--- config.mk ---
export PLATFORM = asap7
export DESIGN_NAME = spi_csr_bridge
export DESIGN_NICKNAME = d
export VERILOG_FILES = /design/src/rtl/spi_csr_bridge.sv
export SDC_FILE = /design/constraint.sdc
export NUM_CORES = 1
export LEC_CHECK = 0
export ABC_AREA = 1
export ABC_CLOCK_PERIOD_IN_PS = 510
export BUFFER_PORTS_ARGS = -buffer_cell BUFx2_ASAP7_75t_R
export CORE_UTILIZATION = 45
export CORNER = TC
export CTS_BUF_LIST = BUFx8_ASAP7_75t_R
export DETAILED_ROUTE_END_ITERATION = 8
export PLACE_DENSITY_LB_ADDON = 0.1
export SLEW_MARGIN = 20
export SYNTH_ARGS = -nofsm -noshare
export SYNTH_HDL_FRONTEND = slang
export SYNTH_SLANG_ARGS = --single-unit
export TNS_END_PERCENT = 1
--- constraint.sdc ---
# times in ps, capacitances in fF
create_clock -name clk -period 510 [get_ports clk]
set_clock_uncertainty 20 [all_clocks]
set_input_delay 102 -clock clk [delete_from_list [all_inputs] [get_ports clk]]
set_output_delay 102 -clock clk [all_outputs]
set_load 5 [all_outputs]
--- src/rtl/spi_csr_bridge.sv ---
// SPI (mode 0) slave that turns command/data byte frames into single-cycle CSR read/write strobes.
// Optional macro SPI_MISO_TRISTATE_EN: release spi_miso to high impedance while deselected or in reset.
module spi_csr_bridge #(
  parameter int SYNC_STAGES = 2
) (
  input  logic       clk,
  input  logic       reset,
  input  logic       spi_sck,
  input  logic       spi_nss,
  input  logic       spi_mosi,
  output logic       spi_miso,
  output logic [4:0] csr_address,
  output logic       csr_read,
  input  logic [7:0] csr_readdata,
  output logic       csr_write,
  output logic [7:0] csr_writedata
);

  typedef enum logic [1:0] {IDLE, CMD, DATA} state_t;

  logic [SYNC_STAGES-1:0] sck_sync_q, nss_sync_q, mosi_sync_q;
  logic sck_prev_q, nss_prev_q;
  logic sck_s, nss_s, mosi_s;
  logic sck_rise, sck_fall, nss_fall, nss_rise;

  state_t     state_q, state_d;
  logic [2:0] bit_cnt_q, bit_cnt_d;
  logic [7:0] rx_sr_q, rx_sr_d;
  logic [7:0] tx_sr_q, tx_sr_d;
  logic [4:0] addr_q, addr_d;
  logic       wr_mode_q, wr_mode_d;
  logic       inc_q, inc_d;
  logic       pend_q, pend_d;
  logic       rd_q, rd_d;
  logic       wr_q, wr_d;
  logic [7:0] wdata_q, wdata_d;
  logic [7:0] byte_nxt;

  // nss synchronizer resets low so a frame needs a fresh high->low after reset
  always_ff @(posedge clk or posedge reset) begin
    if (reset) begin
      sck_sync_q  <= '0;
      nss_sync_q  <= '0;
      mosi_sync_q <= '0;
      sck_prev_q  <= 1'b0;
      nss_prev_q  <= 1'b0;
    end else begin
      sck_sync_q  <= {sck_sync_q[SYNC_STAGES-2:0], spi_sck};
      nss_sync_q  <= {nss_sync_q[SYNC_STAGES-2:0], spi_nss};
      mosi_sync_q <= {mosi_sync_q[SYNC_STAGES-2:0], spi_mosi};
      sck_prev_q  <= sck_sync_q[SYNC_STAGES-1];
      nss_prev_q  <= nss_sync_q[SYNC_STAGES-1];
    end
  end

  assign sck_s    = sck_sync_q[SYNC_STAGES-1];
  assign nss_s    = nss_sync_q[SYNC_STAGES-1];
  assign mosi_s   = mosi_sync_q[SYNC_STAGES-1];
  assign sck_rise = sck_s & ~sck_prev_q;
  assign sck_fall = ~sck_s & sck_prev_q;
  assign nss_fall = ~nss_s & nss_prev_q;
  assign nss_rise = nss_s & ~nss_prev_q;
  assign byte_nxt = {rx_sr_q[6:0], mosi_s};

  always_ff @(posedge clk or posedge reset) begin
    if (reset) begin
      state_q   <= IDLE;
      bit_cnt_q <= '0;
      rx_sr_q   <= '0;
      tx_sr_q   <= '0;
      addr_q    <= '0;
      wr_mode_q <= 1'b0;
      inc_q     <= 1'b0;
      pend_q    <= 1'b0;
      rd_q      <= 1'b0;
      wr_q      <= 1'b0;
      wdata_q   <= '0;
    end else begin
      state_q   <= state_d;
      bit_cnt_q <= bit_cnt_d;
      rx_sr_q   <= rx_sr_d;
      tx_sr_q   <= tx_sr_d;
      addr_q    <= addr_d;
      wr_mode_q <= wr_mode_d;
      inc_q     <= inc_d;
      pend_q    <= pend_d;
      rd_q      <= rd_d;
      wr_q      <= wr_d;
      wdata_q   <= wdata_d;
    end
  end

  always_comb begin
    state_d   = state_q;
    bit_cnt_d = bit_cnt_q;
    rx_sr_d   = rx_sr_q;
    tx_sr_d   = tx_sr_q;
    addr_d    = addr_q;
    wr_mode_d = wr_mode_q;
    inc_d     = inc_q;
    wdata_d   = wdata_q;
    pend_d    = 1'b0;
    // strobe one cycle after the byte completes so the address leads it by a cycle
    rd_d      = pend_q & ~wr_mode_q;
    wr_d      = pend_q & wr_mode_q;

    if ((rd_q || wr_q) && inc_q) addr_d = addr_q + 5'd1;

    if (rd_q) begin
      tx_sr_d = csr_readdata;
    end else if (sck_fall && state_q != IDLE && bit_cnt_q != 3'd0) begin
      tx_sr_d = {tx_sr_q[6:0], 1'b0};
    end

    case (state_q)
      IDLE: begin
        if (nss_fall) begin
          state_d   = CMD;
          bit_cnt_d = '0;
          rx_sr_d   = '0;
        end
      end
      default: begin
        if (nss_rise) begin
          // partial byte and any prefetched read byte are dropped
          state_d   = IDLE;
          bit_cnt_d = '0;
          rx_sr_d   = '0;
          tx_sr_d   = '0;
        end else if (sck_rise) begin
          rx_sr_d   = byte_nxt;
          bit_cnt_d = bit_cnt_q + 3'd1;
          if (bit_cnt_q == 3'd7) begin
            if (state_q == CMD) begin
              state_d   = DATA;
              wr_mode_d = byte_nxt[7];
              inc_d     = byte_nxt[6];
              addr_d    = byte_nxt[4:0];
              pend_d    = ~byte_nxt[7];
            end else begin
              pend_d = 1'b1;
              if (wr_mode_q) wdata_d = byte_nxt;
            end
          end
        end
      end
    endcase
  end

  assign csr_address   = addr_q;
  assign csr_read      = rd_q;
  assign csr_write     = wr_q;
  assign csr_writedata = wdata_q;

`ifdef SPI_MISO_TRISTATE_EN
  assign spi_miso = (nss_s || reset) ? 1'bz : tx_sr_q[7];
`else
  assign spi_miso = (nss_s || reset) ? 1'b0 : tx_sr_q[7];
`endif

endmodule

==> summary.log, run 1 <==
INFO  power          p_switching=105uW
INFO  yosys          synth.distinct_cells=31
INFO  yosys          netlist_instances=224
INFO  placed_design  place_congestion=0.503
INFO  power          power_report.internal_total=153uW
INFO  cells_and_area design_area=41.0um2
INFO  cells_and_area most_used_cells_in_the_layout_excluding_fill_and_tap_cells=DFFASRHQNx1_ASAP7_75t_R, TIEHIx1_ASAP7_75t_R, INVx1_ASAP7_75t_R
INFO  die            initial_utilization=46.0%
INFO  critical_path  critPathLaunchType=flop
INFO  hold_path      hold_path_startpoint=mosi_sync_q[0]$_DFF_PP0_
INFO  timing         setup_repair_after_global_routing_missed_its_margin=no
INFO  clock_network  post-cts-setup-buffer-count=0
INFO  cells_and_area drive_gt1_share=25.5%
INFO  yosys          synth_top_area_share=50.5%
INFO  power          switching_share=40.6%
INFO  die            coreArea=75.1um2
INFO  power          vdd_ir_drop_max=2.07mV
INFO  grt            grt_pass1_vias=2016
INFO  timing         timing.slew.headroom=57.5%
INFO  run            drv.max_cap_violation_count=0
INFO  status         run_status=finished, final reports clean
INFO  die            die_height=10.8um
INFO  clock_network  htree_num_levels=2
INFO  power          power_per_cell_area=6280nW/um2
INFO  drt            via_per_inst=5.70
INFO  clock_network  cts_buffers=5
INFO  placed_design  placed_cell_area=40.0um2
INFO  drt            routed_wirelength=535um
INFO  timing         final_hold_slack=26.7ps
INFO  placed_design  buffer_ports.inserted=28
INFO  die            die_outline_area=116um2
INFO  placed_design  pre_cts_ws=201ps
INFO  timing         timing.final.setup_violations=0
INFO  yosys          avgSynthCellArea=0.154um2
INFO  critical_path  crit_start=csr_read$_DFF_PP0_
INFO  grt            gr-usage-all-layers=6.40%
INFO  drt            num_vias=2087
INFO  critical_path  critical_path_endpoint_category=output port
INFO  critical_path  rr_startpoint=nss_sync_q[1]$_DFF_PP0_
INFO  clock_network  tritoncts=done
INFO  clock_network  worst_skew_pair.late_latency=50ps
INFO  critical_path  crit_type=reg -> out
INFO  timing         slew_viol_final=0
INFO  clock_network  worst_setup_hold_path_clk_slew=19ps
INFO  drt            drt_iter0_drc=55
INFO  critical_path  cp.arrival=238ps
INFO  critical_path  critical_path_peak_fanout=16
INFO  power          leakage=0.0278uW
INFO  timing         worst-slew-pin-transition=136ps
INFO  grt            maximum_number_of_pins_on_one_net_before_global_route_repair=47
INFO  die            floorplan.io_pins=29
INFO  drt            drt-wirelength-per-cell=1.46um
INFO  cells_and_area fin_nets=315
INFO  drt            post-route-drc-count=0
INFO  die            floorplan.rows=32
INFO  cells_and_area area_added_between_synthesis_and_finish=18.8%
INFO  timing         fin_ws=150ps
INFO  die            dieWidth=10.8um
INFO  yosys          synth-seq-cells=46
INFO  yosys          synth_top_cells_by_area=DFFASRHQNx1_ASAP7_75t_R, NAND2x2_ASAP7_75t_R, AOI21x1_ASAP7_75t_R
INFO  power          seq_power_share=38.1%
INFO  clock_network  root_buffer=BUFx8_ASAP7_75t_R
INFO  yosys          synth.cell_area=34.5um2
INFO  power          comb_power_share=35.1%
INFO  grt            residual_overflow_from_global_routing=0
INFO  timing         finalHoldViolCount=0
INFO  clock_network  cts_hold_buf=0
INFO  placed_design  dp_hpwl=401um
INFO  clock_network  cts_sinks=46
INFO  drt            route.antenna.remaining_nets=0
INFO  hold_path      hold_class=reg -> reg
INFO  clock_network  cts.repair.resized=0
INFO  yosys          yosys_warnings=1
INFO  timing         final.period_utilization=70.7%
INFO  clock_network  max-clock-path-buffers=2
INFO  timing         max_freq=2780MHz
INFO  timing         setup_tns=0ps
INFO  grt            global_route_wire_length_before_repair=931um
INFO  timing         final_min_period=360ps
INFO  power          overall_power=258uW
INFO  power          clock_power_share=26.7%
INFO  cells_and_area antenna_cells=0
INFO  yosys          yosysTopAreaCell=DFFASRHQNx1_ASAP7_75t_R
INFO  drt            drt_pre_antenna_iters=2
INFO  critical_path  critical_path_required=388ps
INFO  yosys          seq_area_frac_synth=50.5%
power groups by stage:
stage               Clock (uW)  Combinational [uW]  Sequential [uW]
CTS                       70.6                91.7             98.5
global placement             0                91.1              100
floorplan                    0                81.2             99.3
global route              73.1                96.2             99.0
finish                    68.9                90.6             98.3
detailed placement           0                91.4              100
Yosys cell counts:
master,n
OA22x2_ASAP7_75t_R,1
BUFx6f_ASAP7_75t_R,1
AOI21x1_ASAP7_75t_R,18
OR3x1_ASAP7_75t_R,9
INVx3_ASAP7_75t_R,1
INVx5_ASAP7_75t_R,2
NAND2x2_ASAP7_75t_R,15
OA211x2_ASAP7_75t_R,1
NAND3x2_ASAP7_75t_R,1
AO21x2_ASAP7_75t_R,3
AND3x1_ASAP7_75t_R,2
BUFx12f_ASAP7_75t_R,1
DFFASRHQNx1_ASAP7_75t_R,46
INVx1_ASAP7_75t_R,41
NOR3x1_ASAP7_75t_R,1
NOR2x2_ASAP7_75t_R,4
AO21x1_ASAP7_75t_R,18
OR2x2_ASAP7_75t_R,1
NAND2x1_ASAP7_75t_R,7
XOR2x2_ASAP7_75t_R,3
OAI21x1_ASAP7_75t_R,11
INVx2_ASAP7_75t_R,1
AND2x2_ASAP7_75t_R,3
BUFx2_ASAP7_75t_R,1
AND4x2_ASAP7_75t_R,1
OA21x2_ASAP7_75t_R,4
NAND3x1_ASAP7_75t_R,1
TIEHIx1_ASAP7_75t_R,1
OAI22x1_ASAP7_75t_R,7
OR4x1_ASAP7_75t_R,1
NOR2x1_ASAP7_75t_R,17
area by class of cell:
cell class,instances,area (um2)
fill,420,34.1
sequential,46,17.4
multi-input combinational,129,14.4
inverter,45,2.14
timing repair buffer,29,2.13
tie,46,2.01
tap,64,1.87
clock buffer,5,0.875
clock inverter,2,0.131
metrics by stage:
step,util [%],std cells
after detailed placement,53.3,359
final,54.6,366
after CTS,54.6,366
after floorplan,-,269
after global placement,53.3,359
after global routing,54.6,366
final timing paths:
kind	endpoint	slack, ps	depth (start not counted)
min reg2reg	mosi_sync_q[1]$_DFF_PP0_	27	1
max in group asynchronous	nss_sync_q[1]$_DFF_PP0_	357	3
min in group asynchronous	tx_sr_q[2]$_DFF_PP0_	81	3
max reg2reg	csr_address[2]$_DFF_PP0_	229	7
max	csr_read	150	2
min	mosi_sync_q[1]$_DFF_PP0_	27	1
logic make-up (layout without fill, tap and decap cells):
kind of cell | after synthesis | in the layout | share of synthesized area (%)
buffers and inverters | 48 | 81 | 7.56
xor gates and xnor gates | 3 | 3 | 1.39
DFF | 46 | 46 | 50.5
and+or+nand+nor | 63 | 63 | 20.3
AOI/OAI and AO/OA | 63 | 63 | 20.1
other | 1 | 46 | 0.127
sequential cells by signal (all words and copies together), names as in the netlist, 3 cells and up:
signal         cells
csr_writedata      8
rx_sr_q            7
tx_sr_q            8
bit_cnt_q          3
csr_address        5
routing by layer:
layer,track usage (%),vias up,wire length (um)
M7,0,-,0
M6,0,0,0
M5,2.80,0,28
M4,1.61,26,37
M3,12.2,86,258
M2,15.0,1155,211
M1,-,820,-
worst max-delay path: stages (launching register included):
cell and delay (ps):
DFFASRHQNx1_ASAP7_75t_R 68, INVx1_ASAP7_75t_R 71, BUFx2_ASAP7_75t_R 50
No activity file was read; power rests on OpenSTA's default activity.
==> inputs of run 2 (changes only) <==
--- a/config.mk
+++ b/config.mk
@@ -6,7 +6,7 @@
 export NUM_CORES = 1
 export LEC_CHECK = 0
 export ABC_AREA = 1
-export ABC_CLOCK_PERIOD_IN_PS = 510
+export ABC_CLOCK_PERIOD_IN_PS = 370
 export BUFFER_PORTS_ARGS = -buffer_cell BUFx2_ASAP7_75t_R
 export CORE_UTILIZATION = 45
 export CORNER = TC
==> constraint.sdc (replaced) <==
# times in ps, capacitances in fF
create_clock -name clk -period 370 [get_ports clk]
set_clock_uncertainty 20 [all_clocks]
set_input_delay 74 -clock clk [delete_from_list [all_inputs] [get_ports clk]]
set_output_delay 74 -clock clk [all_outputs]
set_load 5 [all_outputs]
==> run 2 against run 1 <==
Net effect: sequential power grew 37%; via count rose by 1.3%; global-route usage down 0.14 points; critical endpoint is now csr_address[2]$_DFF_PP0_.
==> summary.log, run 2 (synthesis results as in run 1) <==
INFO  critical_path  crit_type=reg -> reg
INFO  drt            route.antenna.remaining_nets=0 [unchanged]
INFO  die            die_height=10.8um [unchanged]
INFO  timing         timing.slew.headroom=55.9% [-1.6 points]
INFO  die            coreArea=75.1um2 [unchanged]
INFO  drt            via_per_inst=5.75 [+0.79%]
INFO  clock_network  htree_num_levels=2 [unchanged]
INFO  timing         finalHoldViolCount=0 [unchanged]
INFO  power          leakage=0.0283uW [+1.7%]
INFO  drt            drt_pre_antenna_iters=2 [unchanged]
INFO  timing         max_freq=3590MHz
INFO  critical_path  critical_path_required=393ps [+5 ps]
INFO  die            floorplan.rows=32 [unchanged]
INFO  die            dieWidth=10.8um [unchanged]
INFO  timing         slew_viol_final=0 [unchanged]
INFO  power          power_per_cell_area=8890nW/um2 [+42%]
INFO  grt            gr-usage-all-layers=6.26% [-0.14 points]
INFO  cells_and_area multi_input_area=14.4um2 [unchanged]
INFO  timing         setup_tns=0ps [unchanged]
INFO  timing         worst-slew-pin-transition=141ps [+5.08 ps]
INFO  cells_and_area fillers=425 [+1.2%]
INFO  hold_path      hold_class=in -> reg
INFO  cells_and_area fin_nets=316 [+0.32%]
INFO  clock_network  worst_setup_hold_path_clk_slew=18ps [about the same]
INFO  clock_network  cts_hold_buf=0 [unchanged]
INFO  die            floorplan.io_pins=29 [unchanged]
INFO  timing         setup_repair_after_global_routing_missed_its_margin=no
INFO  clock_network  worst_skew_pair.late_latency=49ps [about the same]
INFO  die            initial_utilization=46.0% [unchanged]
INFO  status         run_status=finished, final reports clean
INFO  power          vdd_ir_drop_max=2.80mV [+35%]
INFO  run            drv.max_cap_violation_count=0 [unchanged]
INFO  clock_network  cts_buffers=5 [unchanged]
INFO  cells_and_area most_used_cells_in_the_layout_excluding_fill_and_tap_cells=DFFASRHQNx1_ASAP7_75t_R, TIEHIx1_ASAP7_75t_R, INVx1_ASAP7_75t_R
INFO  die            die_outline_area=116um2 [unchanged]
INFO  critical_path  cp.arrival=302ps [+64 ps]
INFO  timing         final.period_utilization=75.4%
INFO  clock_network  cts_sinks=46 [unchanged]
INFO  clock_network  root_buffer=BUFx8_ASAP7_75t_R
INFO  drt            post-route-drc-count=0 [unchanged]
INFO  placed_design  buffer_ports.inserted=28 [unchanged]
INFO  clock_network  cts.repair.resized=0 [unchanged]
INFO  drt            num_vias=2115 [+1.3%]
INFO  timing         timing.final.setup_violations=0 [unchanged]
INFO  clock_network  post-cts-setup-buffer-count=0 [unchanged]
INFO  grt            maximum_number_of_pins_on_one_net_before_global_route_repair=47 [unchanged]
INFO  cells_and_area drive_gt1_share=26.3% [+0.82 points]
INFO  drt            drt-wirelength-per-cell=1.46um [about the same]
INFO  cells_and_area final-instance-count-excl-fill=368 [+0.55%]
INFO  cells_and_area register_area=17.4um2 [unchanged]
INFO  grt            global_route_wire_length_before_repair=905um [-2.8%]
INFO  grt            grt_pass1_vias=1970 [-2.3%]
INFO  critical_path  critical_path_peak_fanout=11 [-5]
INFO  clock_network  tritoncts=done
INFO  placed_design  dp_hpwl=399um [-0.62%]
INFO  critical_path  critical_path_endpoint_category=flop
INFO  timing         final_min_period=279ps
INFO  drt            routed_wirelength=538um [+0.56%]
INFO  critical_path  critPathLaunchType=flop
INFO  clock_network  max-clock-path-buffers=2 [unchanged]
INFO  grt            residual_overflow_from_global_routing=0 [unchanged]
INFO  drt            drt_iter0_drc=37 [-33%]
INFO  cells_and_area antenna_cells=0 [unchanged]
INFO  placed_design  numPlacedInstances=360 [+0.28%]
INFO  cells_and_area area_added_between_synthesis_and_finish=19.6%
INFO  placed_design  place_congestion=0.510 [+1.4%]
==> run 2: cell count changes in the layout (fill, tap and decap cells not counted), sizes merged <==
cell  change
BUF       +2
==> run 2: worst max-delay path, stage by stage (launching register included) <==
cell and delay (ps):
DFFASRHQNx1_ASAP7_75t_R 79, INVx5_ASAP7_75t_R 16, NAND2x2_ASAP7_75t_R 19, NAND2x2_ASAP7_75t_R 39, INVx5_ASAP7_75t_R 18, NAND2x2_ASAP7_75t_R 34
NOR2x1_ASAP7_75t_R 17, AO21x2_ASAP7_75t_R 27
==> run 2: layout make-up <==
class	instances	area share, %
Tie cell	46	4.87
Multi-Input combinational cell	129	35.0
Clock buffer	6	2.54
Sequential cell	46	42.2
Tap cell	64	4.52
Inverter	45	5.19
Timing Repair Buffer	30	5.36
Clock inverter	2	0.353
==> run 2: layer usage <==
| metal | routed length (um) | track usage (%) |
|---|---|---|
| M6 | 0 | 0 |
| M2 | 230 | 14.6 |
| M5 | 18 | 2.09 |
| M4 | 30 | 2.08 |
| M3 | 259 | 12.0 |
| M7 | 0 | 0 |
==> run 2: worst paths after layout <==
check | slack (ps) | cells past startpoint | startpoint | endpoint
min | 5 | 1 | spi_mosi | mosi_sync_q[0]$_DFF_PP0_
min in group asynchronous | 51 | 3 | reset | csr_write$_DFF_PP0_
max reg2reg | 91 | 7 | nss_sync_q[1]$_DFF_PP0_ | csr_address[2]$_DFF_PP0_
max in group asynchronous | 240 | 3 | reset | rx_sr_q[5]$_DFFE_PP0P_
max | 91 | 7 | nss_sync_q[1]$_DFF_PP0_ | csr_address[2]$_DFF_PP0_
min reg2reg | 27 | 1 | sck_sync_q[0]$_DFF_PP0_ | sck_sync_q[1]$_DFF_PP0_
==> run 2: where the power goes <==
part / switching (uW) / leakage, uW / internal, uW / total, uW
Combinational: 84.7 / 0.0198 / 41.2 / 126
Clock: 49.1 / 0.00159 / 57.1 / 106
Sequential: 13.6 / 0.00691 / 122 / 135
==> run 2: per-stage QoR <==
step | power, uW | hold slack (ps) | setup WS (ps) | area, um2 | utilization (%)
4_1_cts | 371 | 4.97 | 89.5 | 41.3 | 55.0
3_5_place_dp | 264 | 27.4 | 93.0 | 40.1 | 53.4
5_1_grt | 380 | 3.29 | 81.7 | 41.3 | 55.0
3_3_place_gp | 264 | 27.0 | 97.2 | 40.1 | 53.4
2_1_floorplan | 249 | 26.6 | 68.5 | 36.5 | -
6_report | 368 | 4.94 | 91.1 | 41.3 | 55.0
==> inputs of run 3 (changes only) <==
--- a/config.mk
+++ b/config.mk
@@ -6,7 +6,7 @@
 export NUM_CORES = 1
 export LEC_CHECK = 0
 export ABC_AREA = 1
-export ABC_CLOCK_PERIOD_IN_PS = 370
+export ABC_CLOCK_PERIOD_IN_PS = 257
 export BUFFER_PORTS_ARGS = -buffer_cell BUFx2_ASAP7_75t_R
 export CORE_UTILIZATION = 45
 export CORNER = TC
==> constraint.sdc (replaced) <==
# times in ps, capacitances in fF
create_clock -name clk -period 257 [get_ports clk]
set_clock_uncertainty 20 [all_clocks]
set_input_delay 51.4 -clock clk [delete_from_list [all_inputs] [get_ports clk]]
set_output_delay 51.4 -clock clk [all_outputs]
set_load 5 [all_outputs]
==> run 3 against run 2 <==
Net effect: hold slack better by 10 ps; critical path type unchanged; critical path depth did not move; core utilization up 2.6 points; first-iteration DRC count rose by 27%; cell count rose by 6.3%; clock power grew 30%; sequential cell count is the same; via count is 1.2% higher; critical endpoint is now rx_sr_q[1]$_DFFE_PP0P_.
==> summary.log, run 3 (synthesis results as in run 1) <==
INFO  status         run_status=finished, final reports clean
INFO  cells_and_area most_used_cells_in_the_layout_excluding_fill_and_tap_cells=DFFASRHQNx1_ASAP7_75t_R, TIEHIx1_ASAP7_75t_R, INVx1_ASAP7_75t_R
INFO  power          vdd_ir_drop_max=5.15mV [+84%]
INFO  timing         slew_viol_final=0 [unchanged]
INFO  cells_and_area final-instance-count-excl-fill=391 [+6.3%]
INFO  cells_and_area area_added_between_synthesis_and_finish=25.4%
INFO  timing         final.period_utilization=97.9% [+23 points]
INFO  clock_network  htree_num_levels=2 [unchanged]
INFO  clock_network  worst_skew_pair.late_latency=49ps [about the same]
INFO  timing         worst-slew-pin-transition=152ps [+10.7 ps]
INFO  die            floorplan.io_pins=29 [unchanged]
INFO  drt            drt_pre_antenna_iters=3 [+1]
INFO  placed_design  place_congestion=0.515 [+0.84%]
INFO  grt            residual_overflow_from_global_routing=0 [unchanged]
INFO  critical_path  critPathLaunchType=flop
INFO  critical_path  cp.arrival=260ps [-42 ps]
INFO  cells_and_area register_area=17.4um2 [unchanged]
INFO  clock_network  cts_sinks=46 [unchanged]
INFO  die            die_height=10.8um [unchanged]
INFO  timing         finalHoldViolCount=0 [unchanged]
INFO  cells_and_area drive_gt1_share=31.2% [+4.9 points]
INFO  clock_network  max-clock-path-buffers=2 [unchanged]
INFO  cells_and_area fillers=419 [-1.4%]
INFO  placed_design  pre_cts_ws=3.59ps [-89.4 ps]
INFO  die            coreArea=75.1um2 [unchanged]
INFO  grt            grt_pass1_vias=2137 [+8.5%]
INFO  placed_design  numPlacedInstances=375 [+4.2%]
INFO  grt            gr-usage-all-layers=6.44% [+0.18 points]
INFO  die            floorplan.rows=32 [unchanged]
INFO  clock_network  cts_buffers=5 [unchanged]
INFO  critical_path  critical_path_peak_fanout=7 [-4]
INFO  power          overall_power=540uW [+47%]
INFO  die            dieWidth=10.8um [unchanged]
INFO  timing         final_min_period=252ps [-27.2 ps]
INFO  grt            global_route_wire_length_before_repair=948um [+4.8%]
INFO  drt            drt-wirelength-per-cell=1.38um [-5.4%]
INFO  grt            maximum_number_of_pins_on_one_net_before_global_route_repair=47 [unchanged]
INFO  timing         max_freq=3970MHz [+11%]
INFO  critical_path  critical_path_required=265ps [-128 ps]
INFO  die            die_outline_area=116um2 [unchanged]
INFO  cells_and_area utilization=57.6% [+2.6 points]
INFO  cells_and_area multi_input_area=14.5um2 [+0.61%]
INFO  timing         final_hold_slack=15.0ps [+10.1 ps]
INFO  clock_network  root_buffer=BUFx8_ASAP7_75t_R
INFO  timing         timing.final.setup_violations=0 [unchanged]
INFO  drt            num_vias=2140 [+1.2%]
INFO  run            drv.max_cap_violation_count=0 [unchanged]
INFO  cells_and_area fin_nets=340 [+7.6%]
INFO  power          power_per_cell_area=12500nW/um2 [+40%]
INFO  placed_design  dp_hpwl=413um [+3.6%]
INFO  timing         fin_ws=5.35ps [-85.8 ps]
INFO  critical_path  critical_path_endpoint_category=flop
INFO  drt            routed_wirelength=541um [+0.56%]
INFO  hold_path      hold_class=in -> reg
INFO  cells_and_area antenna_cells=0 [unchanged]
INFO  die            initial_utilization=46.0% [unchanged]
INFO  clock_network  tritoncts=done
INFO  drt            via_per_inst=5.47 [-4.8%]
INFO  timing         setup_repair_after_global_routing_missed_its_margin=yes
INFO  drt            route.antenna.remaining_nets=0 [unchanged]
INFO  clock_network  worst_setup_hold_path_clk_slew=17ps [-2 ps]
INFO  power          leakage=0.0314uW [+11%]
INFO  drt            post-route-drc-count=0 [unchanged]
INFO  drt            drt_iter0_drc=47 [+27%]
INFO  critical_path  crit_type=reg -> reg
INFO  placed_design  buffer_ports.inserted=28 [unchanged]
INFO  timing         timing.slew.headroom=52.6% [-3.3 points]
[run 3: layout make-up]
cell class | count | share of cell area (%)
multi-input cells | 130 | 33.6
tie cells | 46 | 4.65
repair buffers | 53 | 9.90
clock buffers | 5 | 2.02
well taps | 64 | 4.31
flip-flops and latches | 46 | 40.3
inverters | 45 | 4.98
clock inverters | 2 | 0.303
[run 3: final timing paths]
path	slack [ps]	cells past startpoint	from	end
worst max-delay path	5	7	nss_sync_q[1]$_DFF_PP0_	rx_sr_q[1]$_DFFE_PP0P_
worst min-delay path	15	4	csr_readdata[4]	tx_sr_q[4]$_DFF_PP0_
worst max register to register	5	7	nss_sync_q[1]$_DFF_PP0_	rx_sr_q[1]$_DFFE_PP0P_
worst min register to register	27	1	sck_sync_q[0]$_DFF_PP0_	sck_sync_q[1]$_DFF_PP0_
max in group asynchronous	148	3	reset	state_q[0]$_DFFE_PP0P_
min in group asynchronous	23	3	reset	tx_sr_q[3]$_DFF_PP0_
[run 3: timing repair]
item                                   4_1_cts  5_1_grt
setup buffers                                1        1
gates resized for setup                      1        2
setup endpoints to repair                    2       26
hold buffers                                 6        0
pin swaps                                    0       15
gates cloned                                 0        1
endpoints found under the hold margin        3        0
[run 3: stage by stage]
| stage | cell area [um2] | TNS, ps |
|---|---|---|
| 2_1_floorplan | 36.5 | 0 |
| 3_3_place_gp | 41.6 | 0 |
| 3_5_place_dp | 41.6 | 0 |
| 4_1_cts | 43.1 | 0 |
| 5_1_grt | 43.3 | -65.4 |
| 6_report | 43.3 | 0 |
[run 3: layer usage]
layer | GRT usage (%) | up-vias | wire length [um]
M2 | 15.1 | 1172 | 218
M7 | 0 | - | 0
M5 | 2.09 | 0 | 21
M6 | 0 | 0 | 0
M4 | 2.15 | 22 | 36
M3 | 12.4 | 75 | 264
M1 | - | 871 | -
[run 3: report_power, final]
part	internal, uW	switching (uW)
registers	175	16.4
clock network	69.2	68.8
logic	80.8	130
total	325	215
[run 3: worst max-delay path, stage by stage (launching register included)]
cell and delay (ps):
DFFASRHQNx1_ASAP7_75t_R 60, BUFx3_ASAP7_75t_R 24, INVx5_ASAP7_75t_R 8, NAND2x2_ASAP7_75t_R 17
NAND2x2_ASAP7_75t_R 14, OAI21x1_ASAP7_75t_R 39, INVx3_ASAP7_75t_R 30, OAI22x1_ASAP7_75t_R 16
